$ cat src/rtl/card_dealer.sv
// Card dealer: picks a start card from a free-running LFSR, probes linearly past
// already-dealt cards, and keeps hard/soft blackjack scores for player and dealer.
module card_dealer #(
    parameter logic [15:0] LFSR_SEED = 16'hACE1
) (
    input  logic       Clock,
    input  logic       reset,
    input  logic       deal_req,
    input  logic       target,
    input  logic       clear_hands,
    output logic       busy,
    output logic       card_valid,
    output logic [3:0] card_rank,
    output logic [1:0] card_suit,
    output logic [4:0] phand,
    output logic [4:0] dhand,
    output logic       reshuffled
);
    localparam int unsigned DECK      = 52;
    localparam int unsigned IDX_W     = 6;
    localparam int unsigned HARD_W    = 6;
    localparam int unsigned SCORE_W   = 5;
    localparam int unsigned SCORE_MAX = 31;

    typedef enum logic {IDLE = 1'b0, SCAN = 1'b1} state_t;

    state_t            state;
    logic [15:0]       lfsr;
    logic [DECK-1:0]   used;
    logic [IDX_W-1:0]  count;
    logic [IDX_W-1:0]  idx;
    logic              tgt;
    logic [HARD_W-1:0] p_hard;
    logic [HARD_W-1:0] d_hard;
    logic              p_ace;
    logic              d_ace;

    logic [15:0]       lfsr_next;
    logic [IDX_W-1:0]  start_idx;
    logic [IDX_W-1:0]  probe_next;
    logic [IDX_W-1:0]  suit_base;
    logic [1:0]        cur_suit;
    logic [3:0]        cur_rank;
    logic [3:0]        cur_value;
    logic              is_ace;
    logic              slot_free;
    logic              commit;
    logic              deck_empty;
    logic [HARD_W-1:0] p_sum;
    logic [HARD_W-1:0] d_sum;
    logic              p_ace_next;
    logic              d_ace_next;

    // Hard total accumulation, clamped so a long hand never wraps.
    function automatic logic [HARD_W-1:0] sat_add(input logic [HARD_W-1:0] hard,
                                                   input logic [3:0]        value);
        logic [HARD_W:0] sum;
        sum = {1'b0, hard} + (HARD_W+1)'(value);
        return (sum > (HARD_W+1)'(SCORE_MAX)) ? HARD_W'(SCORE_MAX) : sum[HARD_W-1:0];
    endfunction

    // An ace counts as 11 only while that cannot bust the hand.
    function automatic logic [SCORE_W-1:0] best_score(input logic [HARD_W-1:0] hard,
                                                      input logic              ace);
        logic [HARD_W-1:0] best;
        best = (ace && (hard <= HARD_W'(11))) ? hard + HARD_W'(10) : hard;
        return (best > HARD_W'(SCORE_MAX)) ? SCORE_W'(SCORE_MAX) : best[SCORE_W-1:0];
    endfunction

    always_comb begin
        lfsr_next  = {lfsr[14:0], lfsr[15] ^ lfsr[13] ^ lfsr[12] ^ lfsr[10]};
        start_idx  = (lfsr[5:0] >= IDX_W'(DECK)) ? lfsr[5:0] - IDX_W'(DECK) : lfsr[5:0];
        probe_next = (idx == IDX_W'(DECK - 1)) ? '0 : idx + IDX_W'(1);
        cur_suit   = 2'd0;
        suit_base  = '0;
        if (idx >= IDX_W'(39)) begin
            cur_suit  = 2'd3;
            suit_base = IDX_W'(39);
        end else if (idx >= IDX_W'(26)) begin
            cur_suit  = 2'd2;
            suit_base = IDX_W'(26);
        end else if (idx >= IDX_W'(13)) begin
            cur_suit  = 2'd1;
            suit_base = IDX_W'(13);
        end
        cur_rank   = 4'(idx - suit_base) + 4'd1;
        cur_value  = (cur_rank > 4'd10) ? 4'd10 : cur_rank;
        is_ace     = (cur_rank == 4'd1);
        slot_free  = !used[idx];
        commit     = (state == SCAN) && slot_free;
        deck_empty = (count == IDX_W'(DECK));
        p_sum      = sat_add(p_hard, cur_value);
        d_sum      = sat_add(d_hard, cur_value);
        p_ace_next = p_ace | is_ace;
        d_ace_next = d_ace | is_ace;
    end

    always_ff @(posedge Clock or posedge reset) begin
        if (reset) begin
            state      <= IDLE;
            lfsr       <= LFSR_SEED;
            used       <= '0;
            count      <= '0;
            idx        <= '0;
            tgt        <= 1'b0;
            p_hard     <= '0;
            d_hard     <= '0;
            p_ace      <= 1'b0;
            d_ace      <= 1'b0;
            busy       <= 1'b0;
            card_valid <= 1'b0;
            reshuffled <= 1'b0;
            card_rank  <= '0;
            card_suit  <= '0;
            phand      <= '0;
            dhand      <= '0;
        end else begin
            lfsr       <= lfsr_next;
            card_valid <= 1'b0;
            reshuffled <= 1'b0;
            case (state)
                IDLE: begin
                    if (deal_req) begin
                        tgt   <= target;
                        idx   <= start_idx;
                        state <= SCAN;
                        busy  <= 1'b1;
                        // Exhausted deck is refilled on the request that needs it.
                        if (deck_empty) begin
                            used       <= '0;
                            count      <= '0;
                            reshuffled <= 1'b1;
                        end
                    end
                end
                SCAN: begin
                    if (slot_free) begin
                        used[idx]  <= 1'b1;
                        count      <= count + IDX_W'(1);
                        card_rank  <= cur_rank;
                        card_suit  <= cur_suit;
                        card_valid <= 1'b1;
                        state      <= IDLE;
                        busy       <= 1'b0;
                    end else begin
                        idx <= probe_next;
                    end
                end
            endcase
            // A clear overrides any simultaneous commit for the hands only.
            if (clear_hands) begin
                p_hard <= '0;
                d_hard <= '0;
                p_ace  <= 1'b0;
                d_ace  <= 1'b0;
                phand  <= '0;
                dhand  <= '0;
            end else if (commit) begin
                if (tgt) begin
                    d_hard <= d_sum;
                    d_ace  <= d_ace_next;
                    dhand  <= best_score(d_sum, d_ace_next);
                end else begin
                    p_hard <= p_sum;
                    p_ace  <= p_ace_next;
                    phand  <= best_score(p_sum, p_ace_next);
                end
            end
        end
    end

endmodule

$ cat config.mk
export PLATFORM = ihp-sg13g2
export DESIGN_NAME = card_dealer
export DESIGN_NICKNAME = d
export VERILOG_FILES = /design/src/rtl/card_dealer.sv
export SDC_FILE = /design/constraint.sdc
export NUM_CORES = 1
export LEC_CHECK = 0
export ABC_AREA = 1
export BUFFER_PORTS_ARGS = -buffer_cell sg13g2_buf_2
export CAP_MARGIN = 0
export CELL_PAD_IN_SITES_DETAIL_PLACEMENT = 0
export CELL_PAD_IN_SITES_GLOBAL_PLACEMENT = 1
export CORE_MARGIN = 20
export CORE_UTILIZATION = 50
export CTS_BUF_LIST = sg13g2_buf_4
export CTS_CLUSTER_DIAMETER = 200
export DETAILED_ROUTE_END_ITERATION = 8
export PLACE_DENSITY = 0.92
export RECOVER_POWER = 25
export SLEW_MARGIN = 20
export SYNTH_ARGS = -nofsm -noshare
export SYNTH_HDL_FRONTEND = slang
export SYNTH_SLANG_ARGS = --single-unit
$ cat constraint.sdc
create_clock -name Clock -period 4.3 [get_ports Clock]
set_clock_uncertainty 0.2 [all_clocks]
set_input_delay 0 -clock Clock [delete_from_list [all_inputs] [get_ports Clock]]
set_output_delay 0 -clock Clock [all_outputs]
set_load 0.1 [all_outputs]
==> results.md, run 1 <==
- Avg Cell Area, Syn: 15.2 µm²
- Top-area cell type share of the netlist area: 53.3%
- CTS tree: built
- Max Slew Vio Count: 0
- Measured slew at the worst slew-check pin: 0.671 ns
- Share of cells above drive strength 1: 6.20%
- Dpl cell area: 10500 µm²
- I/O pin cnt: 24
- Peak VDD IR: 14800 µV
- Setup TNS: 0 ns
- Netlist cell types: 33
- Post-Place Worst Slack: 1.38 ns
- Worst R2R End: used[37]
- Core area: 19900 µm²
- Post-Syn Nets: 676
- Final wirelength: 17900 µm
- # Taps: 0
- Fin crit period: 3.01 ns
- Leading area contributor after synthesis: dfrbpq_1
- Total number of vias: 4820
- Sequential fraction of the synthesis area: 53.3%
- Setup violators final: 0
- Required time of the critical path: 4.26 ns
- Gr ovfl total: 0
- Status: complete, but fails checks
- Post-Layout Cell Count: 742
- Violated checks: max-fanout violations
- Seq cells post-synth: 111
- Initial antenna violation count: 0
- Most frequent cells in the layout: dfrbpq_1, inv_1, nand3_1, nand2_1, a21oi_1
- Tot GR Track Use: 7.23%
- CP max stage cell: nand2_1
- Design Area, Final: 10800 µm²
- Row count: 37
- TritonCTS Buffers: 17
- Initial Util: 51.2%
- Crit path buf inv count: 8
- Cell class contributing the biggest share of worst-path delay: buffers and inverters
- Startpoint types: register
- RSZ-0062 raised after global routing: false
- Worst hold path endpoint: lfsr[9]
- WHS Path Cells: 0
- Diode count: 0
- Initial DRT Pass Iterations: 4
- CP most frequent cell: buf_1
- Hold Path Origin: lfsr[8]
- Final nets: 748
- Max Cap Viol: 0
- Inst Count DP: 717
- Synth area leaders: dfrbpq_1, nand3_1, a21oi_1, nand2_1, inv_1
- Worst skew pair latency: 0.30 ns
- Total power: 4.19 mW
- Hold Crit Class: reg -> reg
- Root buffer cell: buf_4
- Nature of the critical path endpoint: register
- DRC: 0
- Vias in the first global route: 4735
- Syn Inst Count: 671
- Clock Path Buffers: 2
- Hpwl dp: 13500 µm
- Final Hold Violating Endpoints: 0
- Power Density: 386 nW/µm²
- Max-fanout violation count: 1
- Post-Syn Area: 10200 µm²
- Clk sinks: 111
- PostCTS Resize Cnt: 0
- FF-to-FF Start: idx[1]
- Die ar.: 33400 µm²
- Clk slew on worst S/H paths: 0.06 ns
- Worst reg-to-reg path cell count: 17
- WL/cell: 24.1 µm
- Synth Warn #: 1
- Antenna Violating Nets Remaining: 0
- Die Width: 183 µm
- CP Class: reg -> reg
- Global placer's final weighted congestion: 0.480
- First-pass GRT wire length: 28600 µm
- Commonest non-fill, non-tap cell in the layout: dfrbpq_1
- R2r setup slk: 1.29 ns
- Crit path DAT: 2.98 ns
- Area growth from synthesis to layout: 6.31%
- I/O Buffers: 23
- Initial DRC count: 295
- Chip Height: 183 µm
- CP peak stage delay: 0.27 ns
- Vias per cell: 6.50
- Critical-path cell list: buf_1, nand2_1, inv_1, buf_1, a22oi_1, nand3_1, nand3_1, and4_1, nand2_1, inv_1, nor2_1, inv_1, buf_1, buf_1, buf_1, nand3_1, a21oi_1
- CP Max Fanout: 8
- Fmax achieved: 332 MHz
- Cell count along the critical path: 17
- Leakage power: 611 nW
- Fin crit share: 70.1%
- Worst Slack Setup Final: 1.29 ns
- Pin count of the biggest net entering global routing: 17
- H-tree levels: 4
- Slew HR: 73.3%
layer usage:
layer / wire, µm / vias to the layer above / global-route usage [%]
Metal5: 8 / - / 0
Metal4: 679 / 2 / 0.0540
Metal3: 7770 / 153 / 11.2
Metal2: 9430 / 2238 / 18.5
Metal1: - / 2427 / -
worst register-to-register path, stage delays in order, from the launching register on:
cell and delay (ns):
dfrbpq_1 0.21, buf_1 0.13, nand2_1 0.12, inv_1 0.14
buf_1 0.18, a22oi_1 0.10, nand3_1 0.09, nand3_1 0.07
and4_1 0.17, nand2_1 0.27, inv_1 0.14, nor2_1 0.13
inv_1 0.15, buf_1 0.18, buf_1 0.20, buf_1 0.19
nand3_1 0.10, a21oi_1 0.09
state kept, by name (all words and copies together), names as in the netlist, 2 cells and up:
name and cells:
idx 6, card_rank 4, count 6, phand 4
lfsr 16, p_hard 5, used 52, d_hard 5
card_suit 2, dhand 4
synthesized netlist by cell type, drive strengths merged:
| cell | number |
|---|---|
| or2 | 1 |
| dfrbpq | 111 |
| mux2 | 2 |
| xor2 | 2 |
| xnor2 | 17 |
| nand2b | 5 |
| nand3b | 2 |
| a21oi | 71 |
| inv | 102 |
| nor4 | 3 |
| a22oi | 25 |
| a221oi | 1 |
| nor2 | 65 |
| o21ai | 33 |
| nor2b | 13 |
| nand4 | 3 |
| nand2 | 86 |
| a21o | 5 |
| nand3 | 80 |
| and3 | 2 |
| and2 | 3 |
| nor3 | 11 |
| buf | 27 |
| and4 | 1 |
layout make-up:
| type | count | area, µm² |
|---|---|---|
| Fill cell | 1137 | 9090 |
| Sequential cell | 111 | 5440 |
| Multi-Input combinational cell | 431 | 3950 |
| Timing Repair Buffer | 80 | 653 |
| Inverter | 102 | 557 |
| Clock buffer | 17 | 247 |
| Clock inverter | 1 | 5.44 |
worst max-delay path by stage:
stage,startpoint,to,slack (ns)
2_1_floorplan,idx[1],phand[1],1.95
6_report,idx[1],used[37],1.29
3_3_place_gp,idx[1],phand[4],1.44
3_5_place_dp,idx[1],used[37],1.38
5_1_grt,idx[1],used[37],1.02
4_1_cts,idx[1],used[37],1.34
kinds of logic after synthesis:
kind of cell | synth area share (%)
simple gates | 22.9
compound gates | 12.8
buf+inv | 8.02
flops | 53.3
xor+xnor | 2.70
mux | 0.356
through the flow:
| step | hold WS [ns] | utilization [%] |
|---|---|---|
| final | 0.00453 | 54.4 |
| after global routing | 0.0157 | 54.4 |
| after CTS | 0.00658 | 54.6 |
| after detailed placement | -0.0306 | 52.7 |
| after global placement | -0.0295 | 52.7 |
| after floorplan | -0.101 | - |
power by group:
part / switching (mW) / internal, mW
combinational: 1.46 / 0.700
sequential: 0.0815 / 1.59
clock: 0.212 / 0.146
total: 1.76 / 2.43
timing repair:
item                                   CTS  global route
setup buffers                            0             0
hold buffers                             7             0
endpoints found under the hold margin   33             0
Power figures use the tool's default switching activity.
==> run 2: changes to the inputs <==
--- a/config.mk
+++ b/config.mk
@@ -5,7 +5,7 @@
 export SDC_FILE = /design/constraint.sdc
 export NUM_CORES = 1
 export LEC_CHECK = 0
-export ABC_AREA = 1
+export ABC_AREA = 0
 export BUFFER_PORTS_ARGS = -buffer_cell sg13g2_buf_2
 export CAP_MARGIN = 0
 export CELL_PAD_IN_SITES_DETAIL_PLACEMENT = 0
@@ -15,7 +15,7 @@
 export CTS_BUF_LIST = sg13g2_buf_4
 export CTS_CLUSTER_DIAMETER = 200
 export DETAILED_ROUTE_END_ITERATION = 8
-export PLACE_DENSITY = 0.92
+export PLACE_DENSITY = 0.9
 export RECOVER_POWER = 25
 export SLEW_MARGIN = 20
 export SYNTH_ARGS = -nofsm -noshare
==> constraint.sdc (replaced) <==
create_clock -name Clock -period 2.9 [get_ports Clock]
set_clock_uncertainty 0.2 [all_clocks]
set_input_delay 0 -clock Clock [delete_from_list [all_inputs] [get_ports Clock]]
set_output_delay 0 -clock Clock [all_outputs]
set_load 0.1 [all_outputs]
==> run 2 against run 1 <==
Clock-buffer cell count unchanged. Clock power increased by 49%. Register-to-register slack got worse by 0.90 ns. Power increased by 63%. Synthesized cell count increased by 2.8%. Critical endpoint is now dhand[1]. Via count increased by 8.7%. Core utilization decreased by 1.5 points. Setup slack got worse by 0.90 ns. The run still ends with max-fanout violations unresolved. Combinational power increased by 45%. Die area increased by 8.6%. Largest cell class unchanged. Global-route usage increased by 0.46 points.
==> results.md, run 2 <==
- Pin count of the biggest net entering global routing: 17 (unchanged)
- I/O pin cnt: 24 (unchanged)
- CP Max Fanout: 8 (unchanged)
- Antenna Violating Nets Remaining: 0 (unchanged)
- Avg Cell Area, Syn: 16.4 µm² (+8.0%)
- Psw: 2.54 mW (+44%)
- Clock power frac: 7.8% (-0.7 points)
- Commonest non-fill, non-tap cell in the layout: nor2_1
- Initial Util: 51.2% (about the same)
- Root buffer cell: buf_4
- Violated checks: max-fanout violations
- Status: complete, but fails checks
- Cell-internal power: 4.29 mW (+76%)
- Synth area leaders: dfrbpq_1, nor2_1, a21oi_1, mux4_1, o21ai_1
- CP max stage cell: a221oi_1
- WL/cell: 27.3 µm (+13%)
- Initial antenna violation count: 0 (unchanged)
- Die Width: 191 µm (+4.2%)
- Area growth from synthesis to layout: 3.44%
- Total power: 6.82 mW (+63%)
- Synth Warn #: 1 (unchanged)
- Clk sinks: 111 (unchanged)
- Post-synth top cells: nor2_1, dfrbpq_1, a21oi_1, nand2_1, o21ai_1
- Worst skew pair latency: 0.31 ns (about the same)
- CP most frequent cell: o21ai_1
- Initial DRC count: 314 (+6.4%)
- Seq cells post-synth: 111 (unchanged)
- Die ar.: 36300 µm² (+8.6%)
- Chip Height: 191 µm (+4.2%)
- Max reg flops: 52 (unchanged)
- Max Cap Viol: 0 (unchanged)
- Share of cells above drive strength 1: 6.00% (-0.20 points)
- Gr ovfl total: 0 (unchanged)
- DRC: 0 (unchanged)
- Startpoint types: register
- # Taps: 0 (unchanged)
- Register Area: 5440 µm² (unchanged)
- Leading area contributor after synthesis: dfrbpq_1
- Max-fanout violation count: 1 (unchanged)
- CP Class: reg -> reg
- Worst R2R End: dhand[1]
- Reg power frac: 46.2% (+6.4 points)
- Vias per cell: 6.99 (+7.6%)
- Nature of the critical path endpoint: register
- Total number of vias: 5240 (+8.7%)
- Crit path DAT: 2.49 ns (-0.49 ns)
- Comb pwr share: 46.0% (-5.6 points)
- Critical-path cell list: buf_2, buf_1, nor2b_1, mux2_1, o21ai_1, and3_1, a221oi_1, a221oi_1, o21ai_1, nand2_1, mux2_1, o21ai_1
- Row count: 39 (+5.4%)
- Top flop regs: used x52, lfsr x16
- RSZ-0062 raised after global routing: false
- Cell with the most instances after synthesis: nor2_1
- Global placer's final weighted congestion: 0.470 (-1.9%)
- Post-Syn Nets: 695 (+2.8%)
- Clock Path Buffers: 2 (unchanged)
- Fin crit share: 86.7% (+17 points)
- Leakage power: 710 nW (+16%)
- Clk slew on worst S/H paths: 0.05 ns (about the same)
- Initial DRT Pass Iterations: 4 (unchanged)
- Tot GR Track Use: 7.69% (+0.46 points)
- CP peak stage delay: 0.31 ns (+0.04 ns)
- Primary FF master, synth: dfrbpq_1
- Post-Syn Area: 11300 µm² (+11%)
- Setup TNS: 0 ns (unchanged)
- Final Hold Violating Endpoints: 0 (unchanged)
- Post-Layout Cell Count: 750 (+1.1%)
- Netlist cell types: 35 (+6.1%)
- Inst Count DP: 725 (+1.1%)
- I/O Buffers: 23 (unchanged)
- Core area: 22100 µm² (+11%)
- Biggest register: used
- Sequential fraction of the synthesis area: 48.0% (-5.3 points)
- Measured slew at the worst slew-check pin: 0.608 ns (-0.0625 ns)
- Setup violators final: 0 (unchanged)
- Crit path from: idx[2]
- Hpwl dp: 15600 µm (+16%)
- Required time of the critical path: 2.88 ns (-1.38 ns)
- Fin crit period: 2.51 ns (-0.500 ns)
- Max Slew Vio Count: 0 (unchanged)
- FF-to-FF Start: idx[2]
- Final wirelength: 20500 µm (+15%)
- Filler instances: 1238 (+8.9%)
- Vias in the first global route: 5147 (+8.7%)
- Top-area cell type share of the netlist area: 48.0% (-5.3 points)
- Syn Inst Count: 690 (+2.8%)
- Dpl cell area: 11400 µm² (+8.1%)
- R2r setup slk: 0.39 ns (-0.90 ns)
- Multi-input logic area: 5020 µm² (+27%)
- Diode count: 0 (unchanged)
- Fmax achieved: 398 MHz (+20%)
- Design Area, Final: 11700 µm² (+8.0%)
- Most frequent cells in the layout: nor2_1, dfrbpq_1, a21oi_1, buf_1
- Hold Crit Class: reg -> reg
- TritonCTS Buffers: 17 (unchanged)
- Worst reg-to-reg path cell count: 12 (-5)
- Power Density: 582 nW/µm² (+51%)
- CP Capture Point: dhand[1]
- Final nets: 756 (+1.1%)
- Slew HR: 75.8% (+2.5 points)
- CTS tree: built
- H-tree levels: 4 (unchanged)
- First-pass GRT wire length: 32800 µm (+15%)
- Switching share of total power: 37.2% (-4.8 points)
- Peak VDD IR: 8720 µV (-41%)
-- run 2: cell count changes after synthesis, sizes merged, moves of 10 or more --
cell    change
a21oi      +18
a22oi      -10
nand3      -61
nand2      -44
nand2b     +12
mux4       +14
and2       +17
a221oi     +11
nor2       +48
buf        +31
inv        -70
-- run 2: repair_timing --
| item | in CTS | in global routing |
|---|---|---|
| hold buffers | 6 | 1 |
| resized for setup | 0 | 0 |
| setup buffers | 0 | 0 |
| hold endpoints to repair | 20 | 1 |
-- run 2: routing by layer --
metal,global-route usage (%),vias up,wire length (µm)
Metal5,0,-,53
Metal4,0.0866,5,894
Metal3,11.3,178,8350
Metal2,20.5,2482,11200
Metal1,-,2575,-
-- run 2: cells by family after synthesis --
group	share of synthesized area (%)
buf+inv	7.74
simple gates	21.5
mux	6.47
compound gates	14.4
xor+xnor	1.92
flops	48.0
-- run 2: worst min path at each step --
stage	to	start	depth (start not counted)	slack (ns)
6_report	lfsr[9]	lfsr[8]	0	0.003
5_1_grt	lfsr[11]	lfsr[10]	0	0.007
4_1_cts	dhand[3]	clear_hands	3	0.006
3_5_place_dp	dhand[3]	clear_hands	2	-0.03
3_3_place_gp	dhand[3]	clear_hands	2	-0.03
2_1_floorplan	tgt	target	1	-0.07
-- run 2: layout make-up --
cell class / count / share of cell area (%)
sequential: 111 / 46.4
clock buffer: 17 / 2.11
clock inverter: 1 / 0.0464
inverter: 32 / 1.49
multi-input combinational: 489 / 42.8
timing repair buffer: 100 / 7.17
-- run 2: worst max-delay path, delay by kind of cell (launching register included) --
| family | cells | cell delay, ns |
|---|---|---|
| AO/OA/AOI/OAI | 5 | 0.93 |
| AND/OR/NAND/NOR | 3 | 0.38 |
| buffers and inverters | 2 | 0.33 |
| flip-flops | 1 | 0.28 |
| multiplexers | 2 | 0.27 |
-- run 2: power by group through the flow --
stage	sequential (mW)	clock [mW]	combinational, mW
after floorplan	3.37	0	2.39
after global placement	3.16	0	3.02
after detailed placement	3.18	0	3.09
after CTS	3.15	0.550	3.12
after global routing	3.19	0.602	3.42
final	3.15	0.535	3.14
-- run 2: per-stage QoR --
step | hold WS [ns] | worst slack (ns) | util (%)
2_1_floorplan | -0.0708 | 0.587 | -
3_3_place_gp | -0.0295 | 0.548 | 51.3
3_5_place_dp | -0.0276 | 0.423 | 51.3
4_1_cts | 0.00597 | 0.404 | 52.9
5_1_grt | 0.00725 | 0.185 | 52.9
6_report | 0.00330 | 0.387 | 52.9
